`config.mk`:
```
export PLATFORM = ihp-sg13g2
export DESIGN_NAME = ascii_glyph_render_flat
export DESIGN_NICKNAME = d
export VERILOG_FILES = /design/src/rtl/ascii_glyph_render_if.sv /design/src/rtl/ascii_glyph_render.sv /design/src/flat_wrapper.sv
export SDC_FILE = /design/constraint.sdc
export NUM_CORES = 1
export LEC_CHECK = 0
export ABC_AREA = 0
export BUFFER_PORTS_ARGS = -buffer_cell sg13g2_buf_2
export CORE_MARGIN = 30
export CORE_UTILIZATION = 48
export DETAILED_ROUTE_END_ITERATION = 12
export GPL_TIMING_DRIVEN = 0
export HOLD_SLACK_MARGIN = 0.12
export PLACE_DENSITY = 0.78
export REMOVE_ABC_BUFFERS = 1
export SKIP_CTS_REPAIR_TIMING = 1
export SYNTH_ARGS = -nofsm -noshare
export SYNTH_HDL_FRONTEND = slang
export SYNTH_SLANG_ARGS = --single-unit
```
`constraint.sdc`:
```
create_clock -name clk -period 1.3 [get_ports clk]
set_clock_uncertainty 0.15 [all_clocks]
set_input_delay 0.26 -clock clk [delete_from_list [all_inputs] [get_ports clk]]
set_output_delay 0.26 -clock clk [all_outputs]
set_load 0.02 [all_outputs]
```
`src/rtl/ascii_glyph_render_if.sv`:
```
// Handshake bundle between the density/edge stage, the glyph renderer and the pixel sink.
interface ascii_glyph_render_if #(
  parameter int unsigned TILE_WIDTH   = 8,
  parameter int unsigned TILE_HEIGHT  = 8,
  parameter int unsigned ASCII_LEVELS = 8,
  parameter int unsigned DATA_WIDTH   = 24
);
  logic [$clog2(ASCII_LEVELS)-1:0] ascii;
  logic                            edge_exists;
  logic                            ascii_ready;
  logic                            in_ready;
  logic [DATA_WIDTH-1:0]           pixel_data;
  logic                            pixel_valid;
  logic                            pixel_ready;
  logic [$clog2(TILE_WIDTH)-1:0]   px_x;
  logic [$clog2(TILE_HEIGHT)-1:0]  px_y;
  logic                            tile_last;
  logic                            overflow;

  modport master (
    output ascii, edge_exists, ascii_ready, pixel_ready,
    input  in_ready, pixel_data, pixel_valid, px_x, px_y, tile_last, overflow
  );

  modport slave (
    input  ascii, edge_exists, ascii_ready, pixel_ready,
    output in_ready, pixel_data, pixel_valid, px_x, px_y, tile_last, overflow
  );
endinterface

```
`src/rtl/ascii_glyph_render.sv`:
```
// Expands one density level / edge flag per tile into a row-major stream of glyph pixels.
module ascii_glyph_render #(
  parameter int unsigned TILE_WIDTH   = 8,
  parameter int unsigned TILE_HEIGHT  = 8,
  parameter int unsigned ASCII_LEVELS = 8,
  parameter int unsigned COLORS       = 3,
  parameter int unsigned COLOR_DEPTH  = 8,
  parameter int unsigned DATA_WIDTH   = COLORS * COLOR_DEPTH,
  parameter logic [DATA_WIDTH-1:0] FG_COLOR   = 24'hFFFFFF,
  parameter logic [DATA_WIDTH-1:0] BG_COLOR   = 24'h000000,
  parameter logic [DATA_WIDTH-1:0] EDGE_COLOR = 24'h00FF00
) (
  input logic                 clk,
  input logic                 rst,
  ascii_glyph_render_if.slave bus
);
  localparam int unsigned XW = $clog2(TILE_WIDTH);
  localparam int unsigned YW = $clog2(TILE_HEIGHT);
  localparam int unsigned LW = $clog2(ASCII_LEVELS);
  localparam bit SinglePixel = (TILE_WIDTH * TILE_HEIGHT == 1);

  typedef enum logic [0:0] {StIdle, StEmit} state_e;

  state_e                state_q;
  logic [XW-1:0]         px_x_q, nx;
  logic [YW-1:0]         px_y_q, ny;
  logic                  tile_last_q, nlast;
  logic [DATA_WIDTH-1:0] pixel_data_q;
  logic                  overflow_q;
  logic [LW-1:0]         level_q, level_in;
  logic                  edge_q;
  logic                  pixel_valid, in_ready, fire, accept;

  // 32-bit sum so x+y never wraps before the diagonal / modulo test.
  function automatic logic [DATA_WIDTH-1:0] glyph(input logic [LW-1:0] lvl,
                                                  input logic          edge_f,
                                                  input logic [XW-1:0] x,
                                                  input logic [YW-1:0] y);
    logic [31:0] sum;
    sum = 32'(x) + 32'(y);
    if (edge_f) begin
      return (sum == 32'(TILE_WIDTH - 1)) ? EDGE_COLOR : BG_COLOR;
    end
    return ((sum % 32'(ASCII_LEVELS)) < 32'(lvl)) ? FG_COLOR : BG_COLOR;
  endfunction

  assign level_in = (32'(bus.ascii) >= 32'(ASCII_LEVELS)) ? LW'(ASCII_LEVELS - 1) : bus.ascii;

  assign pixel_valid = (state_q == StEmit);
  assign fire        = pixel_valid && bus.pixel_ready;
  assign in_ready    = (state_q == StIdle) || (tile_last_q && pixel_valid && bus.pixel_ready);
  assign accept      = bus.ascii_ready && in_ready;

  always_comb begin
    nx = px_x_q + XW'(1);
    ny = px_y_q;
    if (px_x_q == XW'(TILE_WIDTH - 1)) begin
      nx = '0;
      ny = px_y_q + YW'(1);
    end
    nlast = (nx == XW'(TILE_WIDTH - 1)) && (ny == YW'(TILE_HEIGHT - 1));
  end

  always_ff @(posedge clk) begin
    if (rst) begin
      state_q      <= StIdle;
      px_x_q       <= '0;
      px_y_q       <= '0;
      tile_last_q  <= 1'b0;
      pixel_data_q <= '0;
      overflow_q   <= 1'b0;
      level_q      <= '0;
      edge_q       <= 1'b0;
    end else begin
      if (bus.ascii_ready && !in_ready) begin
        overflow_q <= 1'b1;
      end
      if (accept) begin
        state_q      <= StEmit;
        level_q      <= level_in;
        edge_q       <= bus.edge_exists;
        px_x_q       <= '0;
        px_y_q       <= '0;
        tile_last_q  <= SinglePixel;
        pixel_data_q <= glyph(level_in, bus.edge_exists, XW'(0), YW'(0));
      end else if (fire) begin
        if (tile_last_q) begin
          state_q     <= StIdle;
          tile_last_q <= 1'b0;
          px_x_q      <= '0;
          px_y_q      <= '0;
        end else begin
          px_x_q       <= nx;
          px_y_q       <= ny;
          tile_last_q  <= nlast;
          pixel_data_q <= glyph(level_q, edge_q, nx, ny);
        end
      end
    end
  end

  assign bus.in_ready    = in_ready;
  assign bus.pixel_valid = pixel_valid;
  assign bus.pixel_data  = pixel_data_q;
  assign bus.px_x        = px_x_q;
  assign bus.px_y        = px_y_q;
  assign bus.tile_last   = tile_last_q;
  assign bus.overflow    = overflow_q;
endmodule

```
`src/flat_wrapper.sv`:
```
// flat-port wrapper written by rule: the top's interface ports become plain ports
module ascii_glyph_render_flat 
#(
  parameter int unsigned TILE_WIDTH   = 8,
  parameter int unsigned TILE_HEIGHT  = 8,
  parameter int unsigned ASCII_LEVELS = 8,
  parameter int unsigned COLORS       = 3,
  parameter int unsigned COLOR_DEPTH  = 8,
  parameter int unsigned DATA_WIDTH   = COLORS * COLOR_DEPTH,
  parameter logic [DATA_WIDTH-1:0] FG_COLOR   = 24'hFFFFFF,
  parameter logic [DATA_WIDTH-1:0] BG_COLOR   = 24'h000000,
  parameter logic [DATA_WIDTH-1:0] EDGE_COLOR = 24'h00FF00
)
  (clk, rst, bus_ascii, bus_edge_exists, bus_ascii_ready, bus_pixel_ready, bus_in_ready, bus_pixel_data, bus_pixel_valid, bus_px_x, bus_px_y, bus_tile_last, bus_overflow);
  ascii_glyph_render_if #(.TILE_WIDTH(TILE_WIDTH), .TILE_HEIGHT(TILE_HEIGHT), .ASCII_LEVELS(ASCII_LEVELS), .DATA_WIDTH(DATA_WIDTH)) bus_i ();
  input logic clk;
  input logic rst;
  input wire logic [$bits(bus_i.ascii)-1:0] bus_ascii;
  input wire logic [$bits(bus_i.edge_exists)-1:0] bus_edge_exists;
  input wire logic [$bits(bus_i.ascii_ready)-1:0] bus_ascii_ready;
  input wire logic [$bits(bus_i.pixel_ready)-1:0] bus_pixel_ready;
  output wire logic [$bits(bus_i.in_ready)-1:0] bus_in_ready;
  output wire logic [$bits(bus_i.pixel_data)-1:0] bus_pixel_data;
  output wire logic [$bits(bus_i.pixel_valid)-1:0] bus_pixel_valid;
  output wire logic [$bits(bus_i.px_x)-1:0] bus_px_x;
  output wire logic [$bits(bus_i.px_y)-1:0] bus_px_y;
  output wire logic [$bits(bus_i.tile_last)-1:0] bus_tile_last;
  output wire logic [$bits(bus_i.overflow)-1:0] bus_overflow;
  assign bus_i.ascii = bus_ascii;
  assign bus_i.edge_exists = bus_edge_exists;
  assign bus_i.ascii_ready = bus_ascii_ready;
  assign bus_i.pixel_ready = bus_pixel_ready;
  assign bus_in_ready = bus_i.in_ready;
  assign bus_pixel_data = bus_i.pixel_data;
  assign bus_pixel_valid = bus_i.pixel_valid;
  assign bus_px_x = bus_i.px_x;
  assign bus_px_y = bus_i.px_y;
  assign bus_tile_last = bus_i.tile_last;
  assign bus_overflow = bus_i.overflow;
  ascii_glyph_render #(.TILE_WIDTH(TILE_WIDTH), .TILE_HEIGHT(TILE_HEIGHT), .ASCII_LEVELS(ASCII_LEVELS), .COLORS(COLORS), .COLOR_DEPTH(COLOR_DEPTH), .DATA_WIDTH(DATA_WIDTH), .FG_COLOR(FG_COLOR), .BG_COLOR(BG_COLOR), .EDGE_COLOR(EDGE_COLOR)) u_core (.clk(clk), .rst(rst), .bus(bus_i));
endmodule
```
# [After elaboration in Yosys (flattened, before gate mapping)]
# Cells that the tools add are included.
[totals] out_inout_bits=34 n_memories=0 latchBits=0 mem_bits_rw=0 romBits=0 word_cells=58 register_bits=37 inputBits=8
[classes] eq_ne=5 order_cmp=2 shifts=0 multipliers=0 muxes=26 reduce_logical=13 bitwise=1 n_div=0 addsub=3
[op_table] op="2-to-1 mux 24 bit" count=9
[op_table] op="== test 32 x 3 -> 1 bit, second input constant" count=1
[op_table] op="2-to-1 mux 16 bit" count=1
[op_table] op="2-to-1 mux 1 bit" count=12
[op_table] op="2-to-1 mux 3 bit" count=4
[op_table] op="== test 3 bit, second input constant" count=3
[op_table] op="adder 3 x 1 -> 3 bit, second input constant" count=2
[op_table] op="logical AND 1 bit" count=6
[op_table] op="adder 3 x 3 -> 4 bit" count=1
[op_table] op="AND reduction 2 bit" count=2
[op_table] op="nonzero test 2 bit" count=2
[op_table] op="< comparator 1 x 3 -> 1 bit, first input constant" count=1
[op_table] op="< comparator 3 bit" count=1
[op_table] op="!= test 2 bit, second input constant" count=1
[op_table] op="OR reduction 2 bit" count=1
[op_table] op="logical NOT 1 bit" count=1
[op_table] op="logical OR 1 bit" count=1
[op_table] op="inverter 1 bit" count=1

# [Logic depth before layout (Yosys ltp)]
# Gate-level depths: netlist (run 1).
[logic_depth] ltp_word=10 depth_mapped=9 mapped_depth_nobuf=7

# [Least setup slack after synthesis (run 1)]
# OpenSTA, ideal clock, no wires.
[synth_path] kind="reg2reg" start="reg u_core.px_x_q[1] (netlist: u_core.bus.px_x[1])" end="reg u_core.pixel_data_q[15] (netlist: u_core.bus.pixel_data[15])" stages_incl_launch_ff=10 n_path_buf=2 path_slack_ns=-0.035 setup_ns=0.124 synth_period_minus_slack_ns=1.335 t_required_ns=1.026 arrival_time_ns=1.061 path_cell_list="dfrbpq_1 -> buf_16 -> buf_16 -> nand2b_2 -> a221oi_1 -> a21o_1 -> nand4_1 -> o21ai_1 -> a21oi_1 -> a21oi_1"
[synth_between] elab_chain_cells=10 elab_cells_between_ends=14 cone_classes="add/sub: 2; order compare: 1; eq/ne: 2; mux: 9"
[synth_lines] element="from (decl)" line="ascii_glyph_render.sv:25" rtl="logic [XW-1:0] px_x_q, nx;"
[synth_lines] element="from (signal assigned)" line="ascii_glyph_render.sv:93" rtl="px_x_q <= nx;"
[synth_lines] element="adder 3 x 1 -> 3 bit or == test 3 bit (tied branches)" line="ascii_glyph_render.sv:55, ascii_glyph_render.sv:57"
[synth_lines] element="2-to-1 mux 3 bit" line="ascii_glyph_render.sv:57" rtl="if (px_x_q == XW'(TILE_WIDTH - 1)) begin"
[synth_lines] element="adder 3 x 3 -> 4 bit (*)" line="ascii_glyph_render.sv:40" rtl="sum = 32'(x) + 32'(y);"
[synth_lines] element="== test 32 x 3 -> 1 bit" line="ascii_glyph_render.sv:42" rtl="return (sum == 32'(TILE_WIDTH - 1)) ? EDGE_COLOR : BG_COLOR;"
[synth_lines] element="2-to-1 mux 16 bit" line="ascii_glyph_render.sv:42"
[synth_lines] element="2-to-1 mux 24 bit" line="ascii_glyph_render.sv:41" rtl="if (edge_f) begin"
[synth_lines] element="2-to-1 mux 24 bit (*)" line="ascii_glyph_render.sv:44" rtl="return ((sum % 32'(ASCII_LEVELS)) < 32'(lvl)) ? FG_COLOR : BG_COLOR;"
[synth_lines] element="2-to-1 mux 24 bit (*)" line="ascii_glyph_render.sv:87" rtl="if (tile_last_q) begin"
[synth_lines] element="2-to-1 mux 24 bit (*)" line="ascii_glyph_render.sv:86" rtl="end else if (fire) begin"
[synth_lines] element="2-to-1 mux 24 bit (*)" line="ascii_glyph_render.sv:78" rtl="if (accept) begin"
[synth_lines] element="to (signal assigned)" line="ascii_glyph_render.sv:85" rtl="pixel_data_q <= glyph(level_in, bus.edge_exists, XW'(0), YW'(0));"
[synth_lines] element="to (signal assigned)" line="ascii_glyph_render.sv:96" rtl="pixel_data_q <= glyph(level_q, edge_q, nx, ny);"
[synth_lines] element="to (decl)" line="ascii_glyph_render.sv:28" rtl="logic [DATA_WIDTH-1:0] pixel_data_q;"
# Every way passes the cells marked *; elsewhere a longest branch is shown, timed or not. The select of a mux whose other input is x is not followed.
# A chain may end at the register's enable or synchronous reset.

# [Final worst setup path (run 1)]
# Same ends and word-level chain as after synthesis.

==> results.yml, run 1 <==
die:
  die_y_microns: 128
  taps: 0
  initial_core_util: 0.511
  dieArea_sq_um: 16300
  core_sq_um: 4320
  die_x_microns: 128
  rows: 17
  io_pins: 42
critical_path:
  r2r-start: "u_core.bus.px_x[1]"
  crit_path_end_kind: "flip-flop"
  r2r_setup_slack_ps: -150
  rr_endpoint: "u_core.bus.pixel_data[15]"
  cp.arrival_ps: 1360
  crit_type: "flip-flop to flip-flop"
  reg2regPathDepth: 9
  crit_fanout: 7
  worst_ep_required_time_ps: 1210
  startpoint_type: "flip-flop"
logic_synthesis:
  synthesis.area_sq_um: 2210
  synth_seq_cells: 15
  synthDistinctLibCells: 28
  syn_avg_cell_area_sq_um: 13.4
  syn_inst: 165
  seq_area_frac_synth: 0.333
  ys.flop_type: "dfrbpq_1"
  ys_warn_count: 1
timing:
  worst_slew_pin_slew_ps: 197
  fmax_mhz: 689
  maxSlewViolCount: 0
  finalCriticalPeriod_ps: 1450
  setup_viol: 2
  slew_headroom: 0.921
  drv_fanout: 0
  timing.final.crit_share: 1.12
  rsz0062_at_grt: "yes"
  hold_viol_final: 0
  worst_slack_ps: -151
clocking:
  cts_tree: "done"
  ctsLongestPathBuffers: 2
  htree_levels: 2
  cts_sinks: 15
  worstSkewPairLatency_ps: 190
  clk_pin_slew_ps: 60
  clockRootBuffer: "buf_2"
  numCtsBuffers: 5
global_route:
  grt_usage: 0.0424
  grt_pass1_wl_microns: 7440
  grt_max_degree: 9
  antenna_found_initial: 0
  grt_overflow: 0
  grt_pass1_vias: 1144
layout:
  fin_cells: 222
  final_util: 0.627
  drive_gt1_frac: 0.284
  area_delta_synth_final_pct: 22.6
  num_antenna_cells: 0
  fillers: 237
  nets: 231
placement:
  port_buffers: 41
  post-place-cells: 206
  gp_congestion: 0.602
  dp_hpwl_microns: 4080
pwr:
  ir_worst_vdd_mv: 2.81
  p_per_area_nw_per_um2: 387
  total_leakage_power_nw: 118
status:
  status: "complete, but fails checks"
  violations: "setup timing"
detailed_routing:
  metal3WireLength_microns: 2380
  wl_metal4_microns: 127
  vias_per_cell: 5.58
  drt_iter0_drc: 88
  highest_layer: "Metal4"
  postRouteWirelength_microns: 5120
  avgRoutedWirePerCell_microns: 23.1
  via_count: 1239
  drtPass1Iterations: 4
  ant_nets: 0
  wl_metal2_microns: 2620
  drc: 0
worst_hold_path:
  min_to: "u_core.bus.overflow"
  min_path_cells: 3
  min-delay-start: "bus_ascii_ready"
  hold_path_class: "input port to flip-flop"
job:
  cap_viol_max_count: 0
critical path, cell delays in order, from the launching register on:
cell and delay, ps:
dfrbpq_2 210, buf_8 90, buf_16 70, nand2b_1 80
a221oi_1 160, a21o_1 140, nand4_1 140, o21ai_1 150
a21oi_2 60, a21oi_2 80
stage by stage:
| stage | instance area [sq um] | total power, mW | hold slack, ps | setup TNS [ps] | setup WS (ps) |
|---|---|---|---|---|---|
| final | 2710 | 1.05 | 124 | -274 | -151 |
| after global routing | 2710 | 1.10 | 128 | -702 | -226 |
| after CTS | 2460 | 1.04 | 81.0 | -897 | -387 |
| after detailed placement | 2410 | 0.853 | 125 | -791 | -375 |
| after global placement | 2280 | 0.840 | 120 | -332 | -176 |
| after floorplan | 1910 | 0.756 | 121 | -2800 | -285 |
layout make-up:
cell class              count  area (sq um)  area share
multi-input cells         110          1040       0.384
clock buffers               5          45.4      0.0168
tie cells                  15           109      0.0402
inverters                   7          38.1      0.0141
repair buffers             69           731       0.270
flip-flops and latches     15           738       0.273
clock inverters             1          5.44     0.00201
cell usage after synthesis, types with 3 or more instances:
library cell   n  share of area
o21ai_1       14          0.058
nor2_1         9          0.030
a21o_1         3          0.017
a22oi_1        5          0.025
nand2_1       19          0.062
a21oi_1       15          0.062
nand3_1        7          0.029
dfrbpq_1      15           0.33
nor3_1         8          0.033
nand2b_1       7          0.029
buf_1         23          0.076
inv_1          7          0.017
or2_1          4          0.016
xnor2_1        3          0.020
buf_8          5          0.053
nand4_1        3          0.015
and2_1         3          0.012
layout by cell type (no fill, tap or decap):
cell            n
nand2b_1        7
or4_1           1
dlygate4sd3_1   5
dfrbpq_2        2
nor3_1          8
a21oi_2         3
buf_8           3
xnor2_1         3
dfrbpq_1       13
nand2_1        19
or2_1           4
buf_4           2
inv_1           8
and2_1          3
nand3b_1        2
a21o_1          3
o21ai_1        14
nand2b_2        1
buf_2          51
tiehi          15
buf_1          12
a22oi_1         5
buf_16          1
nor2b_1         2
xor2_1          1
nor2_1          9
a221oi_1        2
nand4_1         3
a21oi_1        13
nand3_1         7
where the power goes:
group	switching (mW)	internal, mW
Combinational	0.130	0.0794
Sequential	0.00864	0.643
Clock	0.110	0.0784
Total	0.248	0.801
worst max-delay path by stage:
stage,startpoint,to,cells after the start
2_1_floorplan,u_core.bus.pixel_data[22],u_core.bus.pixel_data[22],2
3_5_place_dp,u_core.bus.px_x[1],u_core.bus.pixel_data[15],9
6_report,u_core.bus.px_x[1],u_core.bus.pixel_data[15],9
5_1_grt,u_core.bus.px_x[1],u_core.bus.pixel_data[15],9
3_3_place_gp,u_core.bus.px_x[0],u_core.bus.pixel_data[15],7
4_1_cts,u_core.bus.px_x[1],u_core.bus.pixel_data[15],9
sequential cells by signal (all words and copies together) (netlist names):
signal	flops
u_core.bus.overflow	1
u_core.bus.pixel_data	2
u_core.bus.pixel_valid	1
u_core.bus.px_x	3
u_core.bus.px_y	3
u_core.bus.tile_last	1
u_core.edge_q	1
u_core.level_q	3
layer usage:
metal	vias to the layer above	global-route usage
Metal1	646	-
Metal2	561	0.100
Metal3	32	0.0723
Metal4	0	0
Metal5	-	0
kinds of logic (layout without fill, tap and decap cells):
group / after synthesis / after routing / synth area share
AO/OA/AOI/OAI: 40 / 40 / 0.181
flip-flops: 15 / 15 / 0.333
buffers and inverters: 39 / 82 / 0.198
XOR/XNOR: 4 / 4 / 0.0263
other: 1 / 15 / 0.00329
AND/OR/NAND/NOR: 66 / 66 / 0.259
No activity file was read; power rests on OpenSTA's default activity.
==> inputs of run 2 (changes only) <==
--- a/config.mk
+++ b/config.mk
@@ -13,6 +13,7 @@
 export GPL_TIMING_DRIVEN = 0
 export HOLD_SLACK_MARGIN = 0.12
 export PLACE_DENSITY = 0.78
+export RECOVER_POWER = 100
 export REMOVE_ABC_BUFFERS = 1
 export SKIP_CTS_REPAIR_TIMING = 1
 export SYNTH_ARGS = -nofsm -noshare
==> results.yml, run 2 (synthesis gave the netlist of run 1 again) <==
status:
  status: "complete, but fails checks"
  violations: "setup timing"
layout:
  nets: 231
  fin_area_sq_um: 2690
  fin_cells: 222
  area_delta_synth_final_pct: 22.0
  fillers: 241
  mostFrequentLayoutCell: "buf_2"
  drive_gt1_frac: 0.252
  final_util: 0.624
  num_antenna_cells: 0
  final_cell_mix: "buf_2 (44), nand2_1 (19), buf_1 (19)"
die:
  core_sq_um: 4320
  taps: 0
  io_pins: 42
  rows: 17
  dieArea_sq_um: 16300
  die_y_microns: 128
  die_x_microns: 128
  initial_core_util: 0.511
detailed_routing:
  drt_iter0_drc: 93
  ant_nets: 0
  drtPass1Iterations: 4
  vias_per_cell: 5.51
  drc: 0
  postRouteWirelength_microns: 5120
  via_count: 1224
  avgRoutedWirePerCell_microns: 23.0
timing:
  setup_tns_ps: -275
  worst_slew_pin_slew_ps: 197
  fmax_mhz: 691
  finalCriticalPeriod_ps: 1450
  setup_viol: 3
  slew_headroom: 0.922
  hold_viol_final: 0
  maxSlewViolCount: 0
  timing.final.crit_share: 1.11
  holdWs_ps: 125
  rsz0062_at_grt: "yes"
  worst_slack_ps: -147
  drv_fanout: 0
clocking:
  clk_pin_slew_ps: 60
  cts_sinks: 15
  ctsLongestPathBuffers: 2
  numCtsBuffers: 5
  cts_tree: "done"
  htree_levels: 2
  clockRootBuffer: "buf_2"
  worstSkewPairLatency_ps: 190
pwr:
  ir_worst_vdd_mv: 2.82
  power_frac_seq: 0.622
  p_int_mw: 0.799
  p_total_mw: 1.05
  combPwrFrac: 0.199
  total_leakage_power_nw: 118
  p_switching_mw: 0.247
  p_per_area_nw_per_um2: 388
  power.share.switching: 0.236
  p_clk_frac: 0.179
critical_path:
  crit_buf_inv: 2
  max_stage_delay_ps: 210
  crit_fanout: 7
  crit_type: "flip-flop to flip-flop"
  cpLargestDelayFamily: "compound AO/OA/AOI/OAI gates"
  cpMostUsedCell: "a21oi_2"
  startpoint_type: "flip-flop"
  r2r_setup_slack_ps: -150
  cp.arrival_ps: 1360
  worst_ep_required_time_ps: 1210
  slowest_stage: "dfrbpq_2"
  crit_path_end_kind: "flip-flop"
  crit_chain: "buf_8, buf_16, nand2b_1, a221oi_1, a21o_1, nand4_1, o21ai_1, a21oi_2, a21oi_2"
global_route:
  grt_max_degree: 9
  grt_pass1_wl_microns: 7440
  grt_pass1_vias: 1144
  grt_overflow: 0
  grt_usage: 0.0424
  antenna_found_initial: 0
placement:
  post-place-cells: 206
  dp_slack_ps: -375
  dp_hpwl_microns: 4080
  gp_congestion: 0.602
  placed_area_sq_um: 2410
  port_buffers: 41
worst_hold_path:
  hold_path_class: "input port to flip-flop"
job:
  cap_viol_max_count: 0
==> run 2: layer usage <==
layer | track usage | vias up | wire length, microns
Metal1 | - | 648 | -
Metal4 | 0 | 0 | 111
Metal3 | 0.0723 | 29 | 2370
Metal5 | 0 | - | 0
Metal2 | 0.100 | 547 | 2640
==> run 2: worst paths after layout <==
kind                            start                         to  depth (start not counted)
hold / removal        bus_ascii_ready        u_core.bus.overflow                          3
setup / recovery   u_core.bus.px_x[1]  u_core.bus.pixel_data[15]                          9
hold reg to reg   u_core.bus.overflow        u_core.bus.overflow                          2
setup reg to reg   u_core.bus.px_x[1]  u_core.bus.pixel_data[15]                          9
==> run 2: layout make-up <==
cell class	count	area, sq um	area share
timing repair buffer	69	719	0.267
sequential	15	738	0.274
clock buffer	5	45.4	0.0168
inverter	7	38.1	0.0141
tie	15	109	0.0404
clock inverter	1	5.44	0.00202
multi-input combinational	110	1040	0.386
==> run 2: worst min-delay path, delay by kind of cell <==
family                 cells  cell delay [ps]
buffers and inverters      1               80
AOI/OAI and AO/OA          1               70
and+or+nand+nor            1               30
==> run 2: power groups by stage <==
stage	sequential [mW]	clock (mW)	combinational (mW)
global route	0.651	0.218	0.225
CTS	0.649	0.201	0.194
finish	0.651	0.187	0.208
global placement	0.670	0	0.170
detailed placement	0.659	0	0.194
floorplan	0.715	0	0.0411
==> inputs of run 3 (changes only) <==
--- a/config.mk
+++ b/config.mk
@@ -15,7 +15,6 @@
 export PLACE_DENSITY = 0.78
 export RECOVER_POWER = 100
 export REMOVE_ABC_BUFFERS = 1
-export SKIP_CTS_REPAIR_TIMING = 1
 export SYNTH_ARGS = -nofsm -noshare
 export SYNTH_HDL_FRONTEND = slang
 export SYNTH_SLANG_ARGS = --single-unit
==> results.yml, run 3 (synthesis gave the netlist of run 1 again) <==
status:
  status: "complete, but fails checks"
  violations: "setup timing"
detailed_routing:
  drtPass1Iterations: 4
  vias_per_cell: 5.46
  postRouteWirelength_microns: 5250
  avgRoutedWirePerCell_microns: 23.4
  drt_iter0_drc: 106
  ant_nets: 0
  via_count: 1223
  drc: 0
layout:
  final_cell_mix: "buf_2 (43), buf_1 (19), nand2_1 (18)"
  drive_gt1_frac: 0.268
  area_delta_synth_final_pct: 25.0
  multi_input_area_sq_um: 1040
  fillers: 240
  nets: 233
  num_antenna_cells: 0
  mostFrequentLayoutCell: "buf_2"
  seq_area_sq_um: 742
  final_util: 0.639
timing:
  worst_slew_pin_slew_ps: 201
  maxSlewViolCount: 0
  finalCriticalPeriod_ps: 1410
  setup_viol: 2
  hold_viol_final: 0
  holdWs_ps: 136
  rsz0062_at_grt: "yes"
  fmax_mhz: 707
  slew_headroom: 0.920
  worst_slack_ps: -115
  timing.final.crit_share: 1.09
  drv_fanout: 0
global_route:
  grt_max_degree: 9
  gr-usage-metal4: 0
  grt_overflow: 0
  busiest_layer: "Metal2"
  grt_pass1_wl_microns: 7700
  grt_use_metal2: 0.104
  use_metal3: 0.0725
  antenna_found_initial: 0
  grt_usage: 0.0433
  grt_pass1_vias: 1181
clocking:
  cts_tree: "done"
  worstSkewPairLatency_ps: 180
  numCtsBuffers: 5
  ctsLongestPathBuffers: 2
  clk_pin_slew_ps: 50
  htree_levels: 2
  cts_sinks: 15
  clockRootBuffer: "buf_2"
pwr:
  total_leakage_power_nw: 115
  p_per_area_nw_per_um2: 379
  ir_worst_vdd_mv: 2.42
  p_total_mw: 1.04
die:
  rows: 17
  die_y_microns: 128
  core_sq_um: 4320
  die_x_microns: 128
  taps: 0
  dieArea_sq_um: 16300
  initial_core_util: 0.511
  io_pins: 42
critical_path:
  rr_endpoint: "u_core.bus.pixel_data[15]"
  crit_fanout: 7
  worst_ep_required_time_ps: 1210
  r2r-start: "u_core.bus.px_y[0]"
  r2r_setup_slack_ps: -110
  reg2regPathDepth: 10
  crit_path_end_kind: "flip-flop"
  startpoint_type: "flip-flop"
  cp.arrival_ps: 1320
  crit_type: "flip-flop to flip-flop"
placement:
  gp_congestion: 0.602
  port_buffers: 41
  dp_hpwl_microns: 4080
worst_hold_path:
  min-delay-start: "u_core.bus.overflow"
  min_path_cells: 2
  min_to: "u_core.bus.overflow"
  hold_path_class: "flip-flop to flip-flop"
job:
  cap_viol_max_count: 0
run 3: cell types whose count changed in the layout (fill, tap and decap cells not counted):
| cell | previous run | this run |
|---|---|---|
| buf_4 | 2 | 4 |
| buf_8 | 3 | 2 |
| dfrbpq_2 | 2 | 4 |
| nand2_1 | 19 | 18 |
| buf_2 | 44 | 43 |
| dfrbpq_1 | 13 | 11 |
| nand2_2 | 0 | 1 |
| dlygate4sd3_1 | 5 | 6 |
| buf_16 | 1 | 2 |
run 3: worst max path at each step:
stage	slack (ps)	startpoint	to
2_1_floorplan	-280	u_core.bus.pixel_data[22]	u_core.bus.pixel_data[22]
3_3_place_gp	-180	u_core.bus.px_x[0]	u_core.bus.pixel_data[15]
3_5_place_dp	-380	u_core.bus.px_x[1]	u_core.bus.pixel_data[15]
4_1_cts	-140	u_core.bus.px_x[1]	u_core.bus.pixel_data[15]
5_1_grt	-180	u_core.bus.px_y[0]	u_core.bus.pixel_data[15]
6_report	-110	u_core.bus.px_y[0]	u_core.bus.pixel_data[15]
run 3: layout make-up:
type	instances	area share
multi-input combinational	110	0.378
sequential	15	0.269
inverter	7	0.0138
clock buffer	5	0.0164
tie	15	0.0394
clock inverter	1	0.00197
timing repair buffer	71	0.281
run 3: timing repair:
item,4_1_cts,5_1_grt
setup buffers,4,4
pin swaps,6,9
endpoints found under the setup margin,8,10
resized for setup,20,12
hold buffers,6,0
endpoints found under the hold margin,6,0
cloned,0,0
run 3: metal layers:
metal	part of all wire	vias up	wire (microns)
Metal1	-	653	-
Metal2	0.51	541	2690
Metal3	0.46	29	2400
Metal4	0.032	0	170
Metal5	0	-	0
run 3: metrics by stage:
step                      worst slack [ps]  cells  cell area (sq um)  TNS (ps)
after floorplan                       -285    147               1910     -2800
after global placement                -176    188               2280      -332
after detailed placement              -375    206               2410      -791
after CTS                             -144    221               2690      -238
after global routing                  -175    224               2760      -596
final                                 -115    224               2760      -214
run 3: power by group:
group	internal, mW	switching, mW	total, mW
registers	0.643	0.00834	0.652
clock network	0.0785	0.107	0.186
logic	0.0778	0.129	0.207
total	0.800	0.245	1.04
run 3: worst max-delay path, stage by stage, from the launching register on:
cell and delay (ps):
dfrbpq_2 200, buf_8 80, buf_16 70, buf_1 80, nand3b_1 90, o21ai_1 70, a22oi_1 100, nand4_1 170
o21ai_1 150, a21oi_2 60, a21oi_2 70
